<file path="src/rtl/keysw_io_ctrl_if.sv">
// Data-bus slice seen by the key/switch input device: MEM-stage address and
// strobes in, combinational read data and select out.
interface keysw_io_ctrl_if;
  logic [15:0] ADDR;
  logic [15:0] WDATA;
  logic        WE;
  logic        RE;
  logic [15:0] RDATA;
  logic        SEL;

  modport master (output ADDR, output WDATA, output WE, output RE,
                  input  RDATA, input SEL);
  modport slave  (input  ADDR, input  WDATA, input  WE, input  RE,
                  output RDATA, output SEL);
endinterface

</file>
<file path="src/rtl/keysw_io_ctrl.sv">
// Memory-mapped KEY/SW input device: two-flop synchronizers, vector debounce,
// data and control/status registers, and a registered level interrupt.
module keysw_io_ctrl #(
  parameter int unsigned DEB_CYCLES = 500000,
  parameter int unsigned CNT_BITS   = 20,
  parameter logic [15:0] ADDR_KDATA = 16'hFFF0,
  parameter logic [15:0] ADDR_SDATA = 16'hFFF2,
  parameter logic [15:0] ADDR_KCTRL = 16'hFFF4,
  parameter logic [15:0] ADDR_SCTRL = 16'hFFF6
) (
  input  logic                  CLK,
  input  logic                  RESET,
  input  logic [3:0]            KEY,
  input  logic [9:0]            SW,
  keysw_io_ctrl_if.slave        bus,
  output logic                  IRQ
);

  localparam logic [CNT_BITS-1:0] CntMax = CNT_BITS'(DEB_CYCLES - 1);

  logic [3:0]          key_s1_q, key_s1_d, key_s2_q, key_s2_d;
  logic [3:0]          key_cand_q, key_cand_d, key_deb_q, key_deb_d;
  logic [CNT_BITS-1:0] key_cnt_q, key_cnt_d;
  logic [9:0]          sw_s1_q, sw_s1_d, sw_s2_q, sw_s2_d;
  logic [9:0]          sw_cand_q, sw_cand_d, sw_deb_q, sw_deb_d;
  logic [CNT_BITS-1:0] sw_cnt_q, sw_cnt_d;
  logic krdy_q, krdy_d, kovr_q, kovr_d, kie_q, kie_d;
  logic srdy_q, srdy_d, sovr_q, sovr_d, sie_q, sie_d;
  logic irq_q, irq_d;
  logic key_acc, sw_acc;
  logic hit_kdata, hit_sdata, hit_kctrl, hit_sctrl;
  logic unused_wdata;

  assign unused_wdata = ^{bus.WDATA[15:9], bus.WDATA[7:2], bus.WDATA[0]};

  // Debounce: a new candidate restarts the count; once saturated, accept it.
  always_comb begin
    key_s1_d   = KEY;
    key_s2_d   = key_s1_q;
    key_cand_d = key_cand_q;
    key_cnt_d  = key_cnt_q;
    key_deb_d  = key_deb_q;
    key_acc    = 1'b0;
    if (key_s2_q != key_cand_q) begin
      key_cand_d = key_s2_q;
      key_cnt_d  = '0;
    end else if (key_cnt_q < CntMax) begin
      key_cnt_d = key_cnt_q + 1'b1;
    end else if (key_deb_q != key_cand_q) begin
      key_deb_d = key_cand_q;
      key_acc   = 1'b1;
    end

    sw_s1_d   = SW;
    sw_s2_d   = sw_s1_q;
    sw_cand_d = sw_cand_q;
    sw_cnt_d  = sw_cnt_q;
    sw_deb_d  = sw_deb_q;
    sw_acc    = 1'b0;
    if (sw_s2_q != sw_cand_q) begin
      sw_cand_d = sw_s2_q;
      sw_cnt_d  = '0;
    end else if (sw_cnt_q < CntMax) begin
      sw_cnt_d = sw_cnt_q + 1'b1;
    end else if (sw_deb_q != sw_cand_q) begin
      sw_deb_d = sw_cand_q;
      sw_acc   = 1'b1;
    end
  end

  always_comb begin
    hit_kdata = (bus.ADDR == ADDR_KDATA);
    hit_sdata = (bus.ADDR == ADDR_SDATA);
    hit_kctrl = (bus.ADDR == ADDR_KCTRL);
    hit_sctrl = (bus.ADDR == ADDR_SCTRL);
    bus.SEL   = hit_kdata | hit_sdata | hit_kctrl | hit_sctrl;
    bus.RDATA = 16'h0000;
    if (hit_kdata)      bus.RDATA = {12'b0, key_deb_q};
    else if (hit_sdata) bus.RDATA = {6'b0, sw_deb_q};
    else if (hit_kctrl) bus.RDATA = {7'b0, kie_q, 6'b0, kovr_q, krdy_q};
    else if (hit_sctrl) bus.RDATA = {7'b0, sie_q, 6'b0, sovr_q, srdy_q};
  end

  // Status: accept events are applied last so they win over clears.
  always_comb begin
    krdy_d = krdy_q;
    kovr_d = kovr_q;
    kie_d  = kie_q;
    srdy_d = srdy_q;
    sovr_d = sovr_q;
    sie_d  = sie_q;
    if (bus.WE && hit_kctrl) begin
      kie_d = bus.WDATA[8];
      if (!bus.WDATA[1]) kovr_d = 1'b0;
    end
    if (bus.WE && hit_sctrl) begin
      sie_d = bus.WDATA[8];
      if (!bus.WDATA[1]) sovr_d = 1'b0;
    end
    if (bus.RE && hit_kdata) krdy_d = 1'b0;
    if (bus.RE && hit_sdata) srdy_d = 1'b0;
    if (key_acc) begin
      if (krdy_q) kovr_d = 1'b1;
      krdy_d = 1'b1;
    end
    if (sw_acc) begin
      if (srdy_q) sovr_d = 1'b1;
      srdy_d = 1'b1;
    end
    irq_d = (kie_q & krdy_q) | (sie_q & srdy_q);
  end

  always_ff @(posedge CLK or posedge RESET) begin
    if (RESET) begin
      key_s1_q   <= 4'hF;
      key_s2_q   <= 4'hF;
      key_cand_q <= 4'hF;
      key_deb_q  <= 4'hF;
      key_cnt_q  <= '0;
      sw_s1_q    <= '0;
      sw_s2_q    <= '0;
      sw_cand_q  <= '0;
      sw_deb_q   <= '0;
      sw_cnt_q   <= '0;
      krdy_q     <= 1'b0;
      kovr_q     <= 1'b0;
      kie_q      <= 1'b0;
      srdy_q     <= 1'b0;
      sovr_q     <= 1'b0;
      sie_q      <= 1'b0;
      irq_q      <= 1'b0;
    end else begin
      key_s1_q   <= key_s1_d;
      key_s2_q   <= key_s2_d;
      key_cand_q <= key_cand_d;
      key_deb_q  <= key_deb_d;
      key_cnt_q  <= key_cnt_d;
      sw_s1_q    <= sw_s1_d;
      sw_s2_q    <= sw_s2_d;
      sw_cand_q  <= sw_cand_d;
      sw_deb_q   <= sw_deb_d;
      sw_cnt_q   <= sw_cnt_d;
      krdy_q     <= krdy_d;
      kovr_q     <= kovr_d;
      kie_q      <= kie_d;
      srdy_q     <= srdy_d;
      sovr_q     <= sovr_d;
      sie_q      <= sie_d;
      irq_q      <= irq_d;
    end
  end

  assign IRQ = irq_q;

endmodule

</file>
<file path="src/flat_wrapper.sv">
// flat-port wrapper written by rule: the top's interface ports become plain ports
module keysw_io_ctrl_flat 
#(
  parameter int unsigned DEB_CYCLES = 500000,
  parameter int unsigned CNT_BITS   = 20,
  parameter logic [15:0] ADDR_KDATA = 16'hFFF0,
  parameter logic [15:0] ADDR_SDATA = 16'hFFF2,
  parameter logic [15:0] ADDR_KCTRL = 16'hFFF4,
  parameter logic [15:0] ADDR_SCTRL = 16'hFFF6
)
  (CLK, RESET, KEY, SW, IRQ, bus_ADDR, bus_WDATA, bus_WE, bus_RE, bus_RDATA, bus_SEL);
  keysw_io_ctrl_if bus_i ();
  input  logic CLK;
  input  logic RESET;
  input  logic [3:0] KEY;
  input  logic [9:0] SW;
  output logic IRQ;
  input wire logic [$bits(bus_i.ADDR)-1:0] bus_ADDR;
  input wire logic [$bits(bus_i.WDATA)-1:0] bus_WDATA;
  input wire logic [$bits(bus_i.WE)-1:0] bus_WE;
  input wire logic [$bits(bus_i.RE)-1:0] bus_RE;
  output wire logic [$bits(bus_i.RDATA)-1:0] bus_RDATA;
  output wire logic [$bits(bus_i.SEL)-1:0] bus_SEL;
  assign bus_i.ADDR = bus_ADDR;
  assign bus_i.WDATA = bus_WDATA;
  assign bus_i.WE = bus_WE;
  assign bus_i.RE = bus_RE;
  assign bus_RDATA = bus_i.RDATA;
  assign bus_SEL = bus_i.SEL;
  keysw_io_ctrl #(.DEB_CYCLES(DEB_CYCLES), .CNT_BITS(CNT_BITS), .ADDR_KDATA(ADDR_KDATA), .ADDR_SDATA(ADDR_SDATA), .ADDR_KCTRL(ADDR_KCTRL), .ADDR_SCTRL(ADDR_SCTRL)) u_core (.CLK(CLK), .RESET(RESET), .KEY(KEY), .SW(SW), .bus(bus_i), .IRQ(IRQ));
endmodule
</file>
<file path="config.mk">
export PLATFORM = ihp-sg13g2
export DESIGN_NAME = keysw_io_ctrl_flat
export DESIGN_NICKNAME = d
export VERILOG_FILES = /design/src/rtl/keysw_io_ctrl_if.sv /design/src/rtl/keysw_io_ctrl.sv /design/src/flat_wrapper.sv
export SDC_FILE = /design/constraint.sdc
export NUM_CORES = 1
export LEC_CHECK = 0
export BUFFER_PORTS_ARGS = -buffer_cell sg13g2_buf_2
export CAP_MARGIN = 40
export CORE_ASPECT_RATIO = 0.6
export CORE_MARGIN = 30
export CORE_UTILIZATION = 62
export DETAILED_ROUTE_END_ITERATION = 12
export PLACE_DENSITY = 0.87
export SLEW_MARGIN = 25
export SYNTH_ARGS = -nofsm -noshare
export SYNTH_HDL_FRONTEND = slang
export SYNTH_SLANG_ARGS = --single-unit
</file>
<file path="constraint.sdc">
create_clock -name CLK -period 4.54 [get_ports CLK]
set_clock_uncertainty 0.2 [all_clocks]
set_input_delay 0.227 -clock CLK [delete_from_list [all_inputs] [get_ports CLK]]
set_output_delay 0.227 -clock CLK [all_outputs]
set_load 0.02 [all_outputs]
</file>
<file path="ihp-sg13g2_excerpts/config.mk">
# Some lines of ihp-sg13g2/config.mk
# The design's config.mk overrides what is set with ?=.
export DONT_USE_CELLS += \
sg13g2_lgcp_1 \
sg13g2_sighold \
sg13g2_slgcp_1 \
sg13g2_dfrbp_2
export MIN_ROUTING_LAYER    ?= Metal2
export MAX_ROUTING_LAYER    ?= Metal5
</file>
<file path="ihp-sg13g2_excerpts/tech.lef">
# Some lines of ihp-sg13g2/lef/sg13g2_tech.lef
LAYER Metal2
  TYPE ROUTING ;
  DIRECTION VERTICAL ;
  PITCH 0.48 ;
  WIDTH 0.20 ;
END Metal2
LAYER Metal3
  TYPE ROUTING ;
  DIRECTION HORIZONTAL ;
  PITCH 0.42 ;
  WIDTH 0.20 ;
END Metal3
LAYER Metal4
  TYPE ROUTING ;
  DIRECTION VERTICAL ;
  PITCH 0.48 ;
  WIDTH 0.20 ;
END Metal4
LAYER Metal5
  TYPE ROUTING ;
  DIRECTION HORIZONTAL ;
  PITCH 0.42 ;
  WIDTH 0.20 ;
END Metal5
# Some lines of ihp-sg13g2/lef/sg13g2_stdcell.lef
SITE CoreSite
  CLASS CORE ;
  SIZE 0.48 BY 3.78 ;
END CoreSite
</file>
<file path="ihp-sg13g2_excerpts/setRC.tcl">
# Some lines of ihp-sg13g2/setRC.tcl
# kohm/um and pF/um, for estimates until the routed wires are extracted.
set_layer_rc -layer Metal2 -resistance 2.53519E-03 -capacitance 1.69121E-04
set_layer_rc -layer Metal3 -resistance 1.54329E-03 -capacitance 1.82832E-04
set_layer_rc -layer Metal4 -resistance 6.31424E-04 -capacitance 1.66454E-04
set_layer_rc -layer Metal5 -resistance 6.84051E-04 -capacitance 8.57431E-05
set_wire_rc -signal -resistance 2.07259E-03 -capacitance 1.73072E-04
set_wire_rc -clock -resistance 2.48603E-03 -capacitance 1.44812E-04
</file>
<file path="ihp-sg13g2_excerpts/cells.lib">
/* Parts of the Liberty data used for synthesis and timing (excerpt, values as in the source).
   Cells: for some kinds of gate, the type with the most instances after synthesis (run 1). It also
   covers part of the worst setup path after synthesis (run 1). Some of that path's arcs have their
   delay table, with only the index points near the path's slews and loads. Where several tables fit
   an arc's edges, the slowest sets its delay; tables that set no delay on this path are left out.
   The other tables are samples, cut to their first index points. Other cells, attributes and tables
   are omitted. */
/* ihp-sg13g2/lib/sg13g2_stdcell_typ_1p20V_25C.lib */
library (sg13g2_stdcell_typ_1p20V_25C) {
  delay_model : table_lookup;
  capacitive_load_unit (1,pf);
  leakage_power_unit : "1pW";
  time_unit : "1ns";
  voltage_unit : "1V";
  input_threshold_pct_fall : 50;
  input_threshold_pct_rise : 50;
  nom_temperature : 25;
  nom_voltage : 1.2;
  output_threshold_pct_fall : 50;
  output_threshold_pct_rise : 50;
  slew_lower_threshold_pct_fall : 20;
  slew_lower_threshold_pct_rise : 20;
  slew_upper_threshold_pct_fall : 80;
  slew_upper_threshold_pct_rise : 80;
  operating_conditions (sg13g2_stdcell_typ_1p20V_25C) {
    process : 1;
    temperature : 25;
    voltage : 1.2;
  }
  lu_table_template (TIMING_DELAY_7x7ds1) {
    variable_1 : input_net_transition;
    variable_2 : total_output_net_capacitance;
  }
  power_lut_template (passive_POWER_7x1ds1) {
    variable_1 : input_transition_time;
  }
  cell (sg13g2_a22oi_1) {
    area : 10.8486;
    pin (Y) {
      direction : "output";
      function : "!((A1*A2)+(B1*B2))";
      timing () {
        related_pin : "B1";
        timing_sense : negative_unate;
        timing_type : combinational;
        when : "(A1 * !A2)";
        cell_fall (TIMING_DELAY_7x7ds1) {
          index_1 ("0.0186, 0.0966, 0.174");
          index_2 ("0.001, 0.0234");
          values ( \
            "0.0392895, 0.132523", \
            "0.0650739, 0.169775", \
            "0.0807496, 0.201356" \
          );
        }
      }
    }
    pin (A1) {
      direction : "input";
      capacitance : 0.00310361;
    }
    pin (A2) {
      direction : "input";
      capacitance : 0.00309569;
    }
    pin (B1) {
      direction : "input";
      capacitance : 0.00303787;
    }
    pin (B2) {
      direction : "input";
      capacitance : 0.00301539;
    }
  }
  cell (sg13g2_and4_1) {
    area : 14.5152;
    pin (X) {
      direction : "output";
      function : "(A*B*C*D)";
      timing () {
        related_pin : "B";
        timing_sense : positive_unate;
        timing_type : combinational;
        cell_rise (TIMING_DELAY_7x7ds1) {
          index_1 ("0.0186, 0.0966, 0.174");
          index_2 ("0.001, 0.0234, 0.039");
          values ( \
            "0.127583, 0.210797, 0.255763", \
            "0.157046, 0.240545, 0.285983", \
            "0.18056, 0.26552, 0.311143" \
          );
        }
      }
    }
    pin (A) {
      direction : "input";
      capacitance : 0.00236977;
    }
    pin (B) {
      direction : "input";
      capacitance : 0.00249579;
    }
    pin (C) {
      direction : "input";
      capacitance : 0.00249119;
    }
    pin (D) {
      direction : "input";
      capacitance : 0.00249915;
    }
  }
  cell (sg13g2_buf_1) {
    area : 7.2576;
    cell_leakage_power : 110.317;
    pin (X) {
      direction : "output";
      function : "A";
    }
    pin (A) {
      direction : "input";
      capacitance : 0.00226339;
    }
  }
  cell (sg13g2_buf_8) {
    area : 23.5872;
    pin (X) {
      direction : "output";
      function : "A";
      timing () {
        related_pin : "A";
        timing_sense : positive_unate;
        timing_type : combinational;
        cell_rise (TIMING_DELAY_7x7ds1) {
          index_1 ("0.0186, 0.0966");
          index_2 ("0.001, 0.1872");
          values ( \
            "0.0558704, 0.128711", \
            "0.0936785, 0.167695" \
          );
        }
      }
    }
    pin (A) {
      direction : "input";
      capacitance : 0.00856578;
    }
  }
  cell (sg13g2_dfrbpq_1) {
    area : 48.9888;
    cell_leakage_power : 510.516;
    pin (Q) {
      direction : "output";
      function : "IQ";
      timing () {
        related_pin : "CLK";
        timing_sense : non_unate;
        timing_type : rising_edge;
        cell_rise (TIMING_DELAY_7x7ds1) {
          index_1 ("0.0186, 0.0966");
          index_2 ("0.001, 0.0234");
          values ( \
            "0.156312, 0.221556", \
            "0.193883, 0.259702" \
          );
        }
      }
    }
    pin (CLK) {
      direction : "input";
      capacitance : 0.00276968;
      internal_power () {
        rise_power (passive_POWER_7x1ds1) {
          index_1 ("0.0186, 0.0966, 0.174");
          values ( \
            "0.0110468, 0.0106605, 0.0106869" \
          );
        }
      }
    }
    pin (D) {
      direction : "input";
      capacitance : 0.00141962;
    }
    pin (RESET_B) {
      direction : "input";
      capacitance : 0.00508666;
    }
    ff (IQ,IQN) {
      clear : "RESET_B'";
      clocked_on : "CLK";
      next_state : "D";
    }
  }
  cell (sg13g2_inv_1) {
    area : 5.4432;
    cell_leakage_power : 63.0032;
    pin (Y) {
      direction : "output";
      function : "!(A)";
    }
    pin (A) {
      direction : "input";
      capacitance : 0.00286745;
    }
  }
  cell (sg13g2_mux2_1) {
    area : 18.144;
    cell_leakage_power : 246.339;
    pin (X) {
      direction : "output";
      function : "(!S*A0)+(S*A1)";
      timing () {
        related_pin : "S";
        timing_sense : negative_unate;
        timing_type : combinational;
        when : "(A0 * !A1)";
        cell_rise (TIMING_DELAY_7x7ds1) {
          index_1 ("0.0186, 0.0966");
          index_2 ("0.001, 0.0234");
          values ( \
            "0.115562, 0.184804", \
            "0.148863, 0.218209" \
          );
        }
      }
    }
    pin (A0) {
      direction : "input";
      capacitance : 0.00278055;
    }
    pin (A1) {
      direction : "input";
      capacitance : 0.00288461;
    }
    pin (S) {
      direction : "input";
      capacitance : 0.00505031;
    }
  }
  cell (sg13g2_nor2_1) {
    area : 7.2576;
    cell_leakage_power : 82.9235;
    pin (Y) {
      direction : "output";
      function : "!(A+B)";
    }
    pin (A) {
      direction : "input";
      capacitance : 0.00304068;
    }
    pin (B) {
      direction : "input";
      capacitance : 0.00291906;
    }
  }
  cell (sg13g2_or3_1) {
    area : 12.7008;
    pin (X) {
      direction : "output";
      function : "(A+B+C)";
      timing () {
        related_pin : "A";
        timing_sense : positive_unate;
        timing_type : combinational;
        cell_fall (TIMING_DELAY_7x7ds1) {
          index_1 ("0.0186, 0.0966");
          index_2 ("0.001, 0.0234");
          values ( \
            "0.132965, 0.207909", \
            "0.159973, 0.235072" \
          );
        }
      }
    }
    pin (A) {
      direction : "input";
      capacitance : 0.00259423;
    }
    pin (B) {
      direction : "input";
      capacitance : 0.00252763;
    }
    pin (C) {
      direction : "input";
      capacitance : 0.00240308;
    }
  }
}
</file>
# The excerpt's cells in the synthesized netlist (run 1)
[synth_cells_by_type]
columns = ["cell_type", "count", "total_area_um2"]
rows = [
  ["dfrbpq_1", 103, 5045.8],
  ["nor2_1", 35, 254.0],
  ["buf_1", 33, 239.5],
  ["inv_1", 31, 168.7],
  ["mux2_1", 29, 526.2],
  ["or3_1", 13, 165.1],
  ["and4_1", 6, 87.1],
  ["a22oi_1", 3, 32.5],
  ["buf_8", 1, 23.6],
  ["types not in the excerpt (26)", 204, 2215.4],
  ["total", 458, 8758.0],
]

# Slew, load and delay along the worst setup path after synthesis (run 1)
# OpenSTA, ideal clock, no wires.
[synth_path_start]
path_kind = "reg-to-reg"
launch_clk_at_ns = 0.0000
[synth_path_arcs]
columns = ["cell_type", "pins", "edges", "input_slew_ns", "load_pF", "cell_delay_ns"]
rows = [
  ["dfrbpq_1", "CLK->Q", "rise->rise", 0.0000, 0.0143, 0.1860],
  ["and4_1", "B->X", "rise->rise", 0.0682, 0.0087, 0.1750],
  ["buf_8", "A->X", "rise->rise", 0.0610, 0.0209, 0.0842],
  ["a22oi_1", "B1->Y", "rise->fall", 0.0259, 0.0058, 0.0618],
  ["a21o_1", "A2->X", "fall->fall", 0.0690, 0.0036, 0.1281],
  ["buf_4", "A->X", "fall->fall", 0.0298, 0.0170, 0.0789],
  ["or3_1", "A->X", "fall->fall", 0.0284, 0.0086, 0.1616],
  ["buf_4", "A->X", "fall->fall", 0.0510, 0.0463, 0.1096],
  ["mux2_1", "S->X", "fall->rise", 0.0501, 0.0014, 0.1303],
]
[synth_capture]
arrival_ns = 1.1155
required_ns = 4.2219
slack_ns = 3.1064

==> results of run 1 <==
==> cell type report <==
| class | instances | area, um^2 | share of cell area [%] |
|---|---|---|---|
| tie cells | 6 | 43.5 | 0.420 |
| clock inverters | 9 | 49.0 | 0.473 |
| clock buffers | 17 | 749 | 7.23 |
| inverters | 32 | 176 | 1.70 |
| multi-input cells | 282 | 3200 | 30.9 |
| repair buffers | 103 | 1100 | 10.6 |
| flip-flops and latches | 103 | 5050 | 48.7 |
==> layer usage <==
layer   global-route usage (%)  part of all wire, %  vias to the layer above
Metal5                       0                0.042                        -
Metal4                   0.146                  4.3                        2
Metal2                    18.8                   58                     1710
Metal1                       -                    -                     1813
Metal3                    9.81                   38                      122
==> final timing paths <==
| kind | from | end | slack [ns] | cells after the start |
|---|---|---|---|---|
| setup / recovery | u_core.sw_cand_q[7]$_DFFE_PP0P_ | u_core.sw_deb_q[9]$_DFFE_PP0P_ | 2.55 | 6 |
| hold / removal | u_core.key_s1_q[3]$_DFF_PP1_ | u_core.key_s2_q[3]$_DFF_PP1_ | -0.002 | 0 |
| setup reg to reg | u_core.sw_cand_q[7]$_DFFE_PP0P_ | u_core.sw_deb_q[9]$_DFFE_PP0P_ | 2.55 | 6 |
| hold reg to reg | u_core.key_s1_q[3]$_DFF_PP1_ | u_core.key_s2_q[3]$_DFF_PP1_ | -0.002 | 0 |
| max in group asynchronous | RESET | u_core.sw_s1_q[1]$_DFF_PP0_ | 3.26 | 5 |
| min in group asynchronous | RESET | u_core.sw_deb_q[7]$_DFFE_PP0P_ | 0.07 | 2 |
==> per-stage QoR <==
step	worst slack (ns)	hold WS, ns	power [mW]	util, %
detailed placement	2.60	-0.0158	1.30	65.4
global route	2.43	0.00577	2.15	74.6
global placement	2.63	-0.0164	1.29	65.4
CTS	2.57	0.00234	2.11	74.6
floorplan	2.13	-0.0164	1.28	-
finish	2.55	-0.00174	2.11	74.6
==> cell usage in the layout, fill, tap and decap left out, types with 2 or more instances in the layout <==
cell type      instances
or4_1                  2
nand3b_1               2
nand2_1               14
nor3_1                10
or3_1                 13
and4_1                 6
mux2_1                29
mux4_1                 2
buf_2                 47
a21oi_1               29
buf_1                 27
xor2_1                13
tielo                  6
nor4_1                 9
dfrbpq_1             103
a22oi_1                3
nand4_1               18
nor4_2                 2
o21ai_1               22
buf_16                16
nor2_1                35
xnor2_1               23
dlygate4sd3_1         29
or2_1                  4
inv_1                 40
and2_1                22
a21o_1                 5
nand3_1               13
==> worst reg2reg max path: stages, from the launching register on <==
cell      delay, ns
dfrbpq_1       0.21
xor2_1         0.13
nor4_1         0.20
nand4_1        0.43
or3_1          0.30
buf_1          0.22
mux2_1         0.18
==> logic make-up (layout without fill, tap and decap cells) <==
family	count (synthesis)	after routing	share of synthesized area [%]
buffers and inverters	72	161	5.76
other	1	6	0.0829
xor gates and xnor gates	36	36	5.97
and+or+nand+nor	156	156	17.3
AOI/OAI and AO/OA	59	59	6.38
DFF	103	103	57.6
muxes	31	31	6.88
==> timing repair <==
action                    in CTS  in global routing
hold endpoints to repair      29                  0
setup buffers                  0                  0
hold buffers                  29                  0
==> power by group <==
part / switching (mW) / internal [mW]
clock: 0.274 / 0.533
sequential: 0.00864 / 1.23
combinational: 0.0334 / 0.0335
==> state kept, by name (all words and copies together) (netlist names), 4 cells and up <==
name and cells:
u_core.key_cnt_q 20, u_core.sw_cnt_q 20, u_core.sw_cand_q 10, u_core.sw_deb_q 10
u_core.sw_s1_q 10, u_core.sw_s2_q 10, u_core.key_cand_q 4, u_core.key_deb_q 4
u_core.key_s1_q 4, u_core.key_s2_q 4
==> run_results.csv, run 1 <==
group,metric,value,unit
logic_synthesis,netlist_top_cells_count,"103 x dfrbpq_1, 35 x nor2_1, 33 x buf_1",
setup_path,worstPathCellList,"xor2_1 -> nor4_1 -> nand4_1 -> or3_1 -> buf_1 -> mux2_1",
grt,grt_pass1_wl,26200,um
routing,ant_nets,0,
layout,syn_to_final_growth,18.3,%
sta,slew_viol_final,0,
floorplan,io_pins,68,
sta,maxSlewHeadroom,82.3,%
sta,rsz0062_at_grt,"false",
sta,fin_crit,1.99,ns
sta,fin_setup_tns,0,ns
cts,clk_latency,0.29,ns
floorplan,dieArea,32500,um^2
grt,grt_max_degree,17,
layout,fillers,506,
floorplan,num_rows,24,
sta,worst_slew_pin_slew,0.444,ns
logic_synthesis,synth_top_area_share,57.6,%
cts,cts_tree,"built",
logic_synthesis,synthCells,458,
setup_path,cp_top_family,"simple AND/OR/NAND/NOR gates",
grt,antenna_found_initial,0,
grt,grtUsageTotal,6.96,%
placement,io_buffers,47,
setup_path,path_buf_inv,1,
logic_synthesis,netlist.top_cell.by_area,"dfrbpq_1",
layout,final_cell_area,10400,um^2
setup_path,cp.arrival,1.97,ns
floorplan,dieHeight,152,um
routing,wl_per_cell,30.4,um
run_status,status,"finished with violations",
logic_synthesis,syn_area_per_cell,19.1,um^2
logic_synthesis,synth_area_leaders,"dfrbpq_1 58%, mux2_1 6.0%, xnor2_1 3.8%",
layout,drive_above_1_share,12.7,%
routing,drc_errors,0,
placement,placed_cells,497,
floorplan,initial_core_util,63.0,%
sta,holdWs,-0.00174,ns
placement,post-dp-hpwl,11300,um
power,power.density,204,nW/um^2
routing,wl_metal3,6410,um
cts,htreeDepth,4,
sta,drv_fanout,1,
power,p_leak,311,nW
cts,cts.sinks,103,
layout,diodes,0,
sta,fin_crit_sh,43.9,%
grt,grt_overflow_total,0,
logic_synthesis,synth.most_common_cell,"dfrbpq_1",
routing,wl_metal2,9670,um
setup_path,crit_path_top_delay_cell,"nand4_1",
logic_synthesis,synth_seq_cells,103,
placement,place_area,9090,um^2
logic_synthesis,yosysWarnings,1,
floorplan,chipWidth,213,um
sta,setup_viol_count_final,0,
setup_path,crit_fanout,8,
sta,fmax,0.502,GHz
power,ir_drop,1950,uV
setup_path,crit_required,4.51,ns
logic_synthesis,synth.distinct_cells,35,
logic_synthesis,seq_area_frac_synth,57.6,%
cts,numCtsBuffers,17,
floorplan,tap-cell-count,0,
layout,final_cells,552,
run,drv_cap,0,
logic_synthesis,ys.flop_type,"dfrbpq_1",
sta,finalHoldViolCount,1,
worst_hold_path,hold_class,"reg -> reg",
floorplan,core_area,13900,um^2
routing,vias,3647,
cts,clk_pin_slew,0.03,ns
routing,firstDrtPassIters,4,
routing,drt_wl_total,16800,um
setup_path,max_stage_delay,0.43,ns
run_status,violations,"hold timing, fanout limit",
cts,cts_buffer_depth,2,
layout,finalNetCount,595,
setup_path,end_kind,"flip-flop",
routing,drtIter0Drc,242,
cts,cts_root_buf,"buf_8",
logic_synthesis,synth_area,8760,um^2
placement,place.gp.congestion,0.503,
grt,first_global_vias,3672,
setup_path,worstSetupStartpointType,"flip-flop",
routing,viasPerCell,6.61,
routing,metal4WireLength,716,um
cts,cts_resized,0,
setup_path,worstSetupPathType,"reg -> reg",
Note: power is estimated with default switching activity, not from simulation.
==> run 2, diff against run 1 <==
--- a/config.mk
+++ b/config.mk
@@ -9,9 +9,9 @@
 export CAP_MARGIN = 40
 export CORE_ASPECT_RATIO = 0.6
 export CORE_MARGIN = 30
-export CORE_UTILIZATION = 62
+export CORE_UTILIZATION = 57
 export DETAILED_ROUTE_END_ITERATION = 12
-export PLACE_DENSITY = 0.87
+export PLACE_DENSITY = 0.8
 export SLEW_MARGIN = 25
 export SYNTH_ARGS = -nofsm -noshare
 export SYNTH_HDL_FRONTEND = slang
==> constraint.sdc (replaced) <==
create_clock -name CLK -period 2.05 [get_ports CLK]
set_clock_uncertainty 0.2 [all_clocks]
set_input_delay 0.1025 -clock CLK [delete_from_list [all_inputs] [get_ports CLK]]
set_output_delay 0.1025 -clock CLK [all_outputs]
set_load 0.02 [all_outputs]
==> run 2 against run 1 <==
Effect of this change: the run still ends with hold timing, fanout limit unresolved; clock power increased by 120%; die area increased by 5.8%; global-route usage decreased by 0.79 points; design area increased by 0.93%; worst hold slack about the same.
==> run_results.csv, run 2 (same netlist as run 1, synthesis figures left out) <==
group,metric,value,unit
setup_path,reg2reg_from,"u_core.key_cnt_q[2]$_DFFE_PP0P_",
sta,finalHoldViolCount,3,
floorplan,io_pins,68,
layout,utilization,69.4,%
routing,drc_errors,0,
grt,first_global_vias,3593,
sta,setup_viol_count_final,0,
routing,wl_per_cell,27.8,um
setup_path,cp.arrival,1.89,ns
sta,holdWs,-0.00194,ns
cts,cts_root_buf,"buf_8",
sta,drv_fanout,1,
power,power.density,446,nW/um^2
cts,cts.sinks,103,
layout,reg.largest.list,"u_core.key_cnt_q: 20 flops, u_core.sw_cnt_q: 20 flops",
setup_path,crit_end,"u_core.kovr_q$_DFF_PP0_",
grt,grt_overflow_total,0,
cts,holdBufCountCts,33,
layout,regArea,5050,um^2
setup_path,startpoint,"bus_ADDR[0]",
worst_hold_path,hold_class,"reg -> reg",
setup_path,reg2reg_to,"u_core.key_cnt_q[15]$_DFFE_PP0P_",
layout,multi_input_area,3200,um^2
cts,clk_pin_slew,0.03,ns
routing,firstDrtPassIters,4,
power,finalPower,4.66,mW
setup_path,crit_fanout,3,
power,ir_drop,4580,uV
sta,slew_viol_final,0,
sta,fin_crit,1.92,ns
floorplan,tap-cell-count,0,
setup_path,r2r_cells,5,
routing,ant_nets,0,
layout,final_cell_mix,"103 x dfrbpq_1, 47 x buf_2, 39 x inv_1, 35 x nor2_1, 33 x dlygate4sd3_1",
layout,diodes,0,
cts,cts_buffer_depth,2,
layout,fillers,633,
placement,place.gp.congestion,0.521,
setup_path,worstSetupStartpointType,"input port",
routing,vias,3456,
layout,finalNetCount,603,
sta,maxSlewHeadroom,81.4,%
run,drv_cap,0,
run_status,status,"finished with violations",
setup_path,ff2ff_setup_slack,0.24,ns
placement,io_buffers,47,
sta,fmax,0.521,GHz
cts,cts_tree,"built",
floorplan,initial_core_util,58.2,%
routing,metal4WireLength,293,um
routing,wl_metal3,6730,um
floorplan,core_area,15100,um^2
floorplan,num_rows,25,
routing,viasPerCell,6.17,
grt,grt_max_degree,17,
grt,grt_pass1_wl,24300,um
routing,drt_wl_total,15600,um
cts,htreeDepth,4,
layout,drive_above_1_share,12.7,%
routing,drtIter0Drc,186,
grt,grtUsageTotal,6.17,%
layout,syn_to_final_growth,19.4,%
routing,wl_metal2,8560,um
grt,antenna_found_initial,0,
sta,fin_setup_tns,0,ns
cts,post-cts-setup-buffers,0,
setup_path,worstSetupPathType,"in -> reg",
sta,rsz0062_at_grt,"false",
run_status,violations,"hold timing, fanout limit",
power,p_leak,371,nW
floorplan,chipWidth,220,um
floorplan,dieArea,34300,um^2
cts,numCtsBuffers,17,
placement,post-dp-hpwl,11000,um
sta,fin_crit_sh,93.7,%
cts,clk_latency,0.29,ns
layout,layout.cells.most_common,"dfrbpq_1",
sta,worst_slew_pin_slew,0.467,ns
floorplan,dieHeight,156,um
setup_path,end_kind,"flip-flop",
cts,cts_resized,0,
setup_path,crit_required,2.02,ns
[run 2: worst min path at each step]
stage / from / to / slack [ns] / depth (start not counted)
5_1_grt: u_core.sw_s1_q[1]$_DFF_PP0_ / u_core.sw_s2_q[1]$_DFF_PP0_ / 0.0008 / 0
4_1_cts: u_core.key_s1_q[3]$_DFF_PP1_ / u_core.key_s2_q[3]$_DFF_PP1_ / 0.0002 / 0
3_3_place_gp: u_core.sw_s1_q[3]$_DFF_PP0_ / u_core.sw_s2_q[3]$_DFF_PP0_ / -0.02 / 0
3_5_place_dp: u_core.sw_s1_q[2]$_DFF_PP0_ / u_core.sw_s2_q[2]$_DFF_PP0_ / -0.02 / 0
2_1_floorplan: SW[0] / u_core.sw_s1_q[0]$_DFF_PP0_ / -0.07 / 0
6_report: u_core.key_s1_q[0]$_DFF_PP1_ / u_core.key_s2_q[0]$_DFF_PP1_ / -0.002 / 0
[run 2: layer usage]
metal / GRT usage [%] / share of wire (%) / vias to the layer above
Metal5: 0 / 0 / -
Metal3: 9.79 / 43 / 70
Metal4: 0 / 1.9 / 0
Metal1: - / - / 1829
Metal2: 15.5 / 55 / 1557
[run 2: through the flow]
step	instances	worst slack (ns)	hold slack (ns)	cell area, um^2
after floorplan	463	0.616	-0.0653	8800
after detailed placement	501	0.266	-0.0158	9120
after CTS	560	0.140	0.000171	10500
after global routing	560	0.0381	0.000784	10500
final	560	0.129	-0.00194	10500
after global placement	501	0.351	-0.0162	9120
[run 2: worst max-delay path, cell delays in order]
cell and delay (ns):
dlygate4sd3_1 0.36, buf_2 0.07, nor3_1 0.21, dlygate4sd3_1 0.44, nand4_1 0.10, dlygate4sd3_1 0.43, o21ai_1 0.09, o21ai_1 0.07
[run 2: power by group]
part | internal [mW] | switching, mW
logic | 0.0766 | 0.0724
clock network | 1.18 | 0.594
registers | 2.72 | 0.0185
total | 3.98 | 0.685
[run 2: final cells by class]
class,instances,area share (%)
repair buffers,111,11.4
clock buffers,17,7.17
clock inverters,9,0.469
inverters,32,1.70
multi-input cells,282,30.6
tie cells,6,0.416
flip-flops and latches,103,48.3
==> run 3, diff against run 2 <==
--- a/config.mk
+++ b/config.mk
@@ -9,9 +9,9 @@
 export CAP_MARGIN = 40
 export CORE_ASPECT_RATIO = 0.6
 export CORE_MARGIN = 30
-export CORE_UTILIZATION = 57
+export CORE_UTILIZATION = 50
 export DETAILED_ROUTE_END_ITERATION = 12
-export PLACE_DENSITY = 0.8
+export PLACE_DENSITY = 0.72
 export SLEW_MARGIN = 25
 export SYNTH_ARGS = -nofsm -noshare
 export SYNTH_HDL_FRONTEND = slang
==> constraint.sdc (replaced) <==
create_clock -name CLK -period 2.4 [get_ports CLK]
set_clock_uncertainty 0.2 [all_clocks]
set_input_delay 0.12 -clock CLK [delete_from_list [all_inputs] [get_ports CLK]]
set_output_delay 0.12 -clock CLK [all_outputs]
set_load 0.02 [all_outputs]
==> run 3 against run 2 <==
Effect of this change: the run still ends with hold timing, fanout limit unresolved; sequential power shrank 15%; combinational power shrank 15%; core utilization shrank 9.2 points; sequential share of layout area shrank 0.075 points; largest power group unchanged.
==> run_results.csv, run 3 (same netlist as run 1, synthesis figures left out) <==
group,metric,value,unit
run_status,violations,"hold timing, fanout limit",
setup_path,cp_common_cell,"nand4_1",
floorplan,initial_core_util,50.4,%
sta,fin_crit,1.76,ns
power,seqPwrFrac,58.7,%
worst_hold_path,hold_depth,0,
cts,cts_buffer_depth,2,
run_status,status,"finished with violations",
floorplan,dieHeight,163,um
layout,final_cell_area,10500,um^2
sta,rsz0062_at_grt,"false",
cts,htreeDepth,4,
cts,cts_tree,"built",
routing,viasPerCell,6.07,
grt,grtUsageTotal,5.40,%
sta,fin_crit_sh,73.4,%
setup_path,crit_required,2.38,ns
routing,drtIter0Drc,260,
sta,holdWs,-0.00199,ns
layout,fillers,839,
run,drv_cap,0,
worst_hold_path,hold_class,"reg -> reg",
routing,firstDrtPassIters,4,
floorplan,io_pins,68,
grt,first_global_vias,3615,
power,power.density,380,nW/um^2
sta,maxSlewHeadroom,80.9,%
floorplan,num_rows,27,
sta,setup_viol_count_final,0,
cts,cts.sinks,103,
setup_path,max_stage_delay,0.42,ns
grt,grt_overflow_total,0,
setup_path,crit_fanout,6,
power,p_leak,511,nW
layout,multi_input_area,3200,um^2
routing,ant_nets,0,
grt,grt_max_degree,17,
routing,vias,3400,
floorplan,tap-cell-count,0,
power,clkPwrFrac,38.1,%
placement,place.gp.congestion,0.503,
sta,fmax,0.568,GHz
power,ir_drop,3330,uV
routing,drc_errors,0,
power,p_switching,0.582,mW
setup_path,cp.depth,8,
grt,grt_pass1_wl,23400,um
setup_path,crit_path_top_delay_cell,"dlygate4sd3_1",
cts,clk_pin_slew,0.03,ns
setup_path,end_kind,"flip-flop",
placement,post-dp-hpwl,10800,um
setup_path,worstSetupStartpointType,"input port",
layout,diodes,0,
floorplan,chipWidth,231,um
cts,cts_root_buf,"buf_8",
grt,antenna_found_initial,0,
layout,layout.cells.most_common,"dfrbpq_1",
layout,final_cells,560,
sta,drv_fanout,1,
layout,final_cell_mix,"103 x dfrbpq_1, 47 x buf_2, 40 x inv_1, 35 x nor2_1, 35 x dlygate4sd3_1",
placement,io_buffers,47,
layout,regArea,5050,um^2
layout,finalNetCount,603,
cts,numCtsBuffers,17,
placement,placed_cells,499,
setup_path,path_buf_inv,3,
layout,syn_to_final_growth,19.6,%
setup_path,cp.arrival,1.74,ns
routing,drt_wl_total,14900,um
setup_path,r2r_cells,5,
placement,place_area,9100,um^2
floorplan,dieArea,37500,um^2
setup_path,worstPathCellList,"buf_2 -> nand4_1 -> nor4_1 -> nand2_2 -> inv_2 -> nand4_1 -> dlygate4sd3_1 -> mux2_1",
setup_path,cp_top_family,"simple AND/OR/NAND/NOR gates",
layout,reg.largest.list,"u_core.key_cnt_q: 20 flops, u_core.sw_cnt_q: 20 flops",
sta,slew_viol_final,0,
cts,clk_latency,0.30,ns
sta,finalHoldViolCount,2,
routing,wl_per_cell,26.6,um
sta,fin_setup_tns,0,ns
cts,cts_resized,0,
setup_path,worstSetupPathType,"in -> reg",
power,power_frac_comb,3.2,%
sta,worst_slew_pin_slew,0.479,ns
power,internal_power,3.40,mW
power,switching_share,14.6,%
layout,drive_above_1_share,12.5,%
floorplan,core_area,17400,um^2
run 3: cell types whose count changed in the layout (fill, tap and decap cells not counted), sizes merged:
cell and delta:
dlygate4sd3 +2, buf -2
run 3: per-layer routing:
metal	vias up	track usage, %	routed length [um]
Metal5	-	0	0
Metal4	0	0.0707	312
Metal3	74	8.53	6540
Metal2	1504	13.6	8040
Metal1	1822	-	-
run 3: cell type report:
type | count | share of cell area (%)
clock buffers | 17 | 7.16
clock inverters | 9 | 0.468
inverters | 32 | 1.68
multi-input cells | 282 | 30.6
flip-flops and latches | 103 | 48.2
tie cells | 6 | 0.416
repair buffers | 111 | 11.5
run 3: worst paths after layout:
| path | startpoint | endpoint | slack [ns] |
|---|---|---|---|
| worst max-delay path | bus_ADDR[6] | u_core.sie_q$_DFFE_PP0P_ | 0.64 |
| worst min-delay path | u_core.key_s1_q[0]$_DFF_PP1_ | u_core.key_s2_q[0]$_DFF_PP1_ | -0.002 |
| worst max register to register | u_core.key_cnt_q[2]$_DFFE_PP0P_ | u_core.key_cnt_q[15]$_DFFE_PP0P_ | 0.64 |
| worst min register to register | u_core.key_s1_q[0]$_DFF_PP1_ | u_core.key_s2_q[0]$_DFF_PP1_ | -0.002 |
| max in group asynchronous | RESET | u_core.sw_cnt_q[19]$_DFFE_PP0P_ | 0.94 |
| min in group asynchronous | RESET | u_core.key_s1_q[3]$_DFF_PP1_ | 0.35 |
run 3: per-stage QoR:
step | total power, mW | setup WS, ns | utilization, %
global route | 4.08 | 0.526 | 60.2
global placement | 2.45 | 0.688 | 52.3
detailed placement | 2.45 | 0.673 | 52.3
CTS | 4.00 | 0.660 | 60.2
finish | 3.98 | 0.639 | 60.2
floorplan | 2.42 | 0.100 | -
run 3: power groups by stage:
stage	Sequential [mW]	Clock, mW	Combinational (mW)
2_1_floorplan	2.36	0	0.0600
3_3_place_gp	2.36	0	0.0894
3_5_place_dp	2.36	0	0.0926
4_1_cts	2.34	1.53	0.124
5_1_grt	2.34	1.60	0.137
6_report	2.34	1.52	0.126
run 3: what timing repair did:
item | CTS | global route
setup buffers | 0 | 0
endpoints found under the hold margin | 36 | 0
hold buffers | 35 | 0
run 3: worst register-to-register path: cells and delay by family (launching register included):
family           cells  stage delay (ns)
DFF                  1             0.22
and+or+nand+nor      4             1.01
muxes                1             0.20
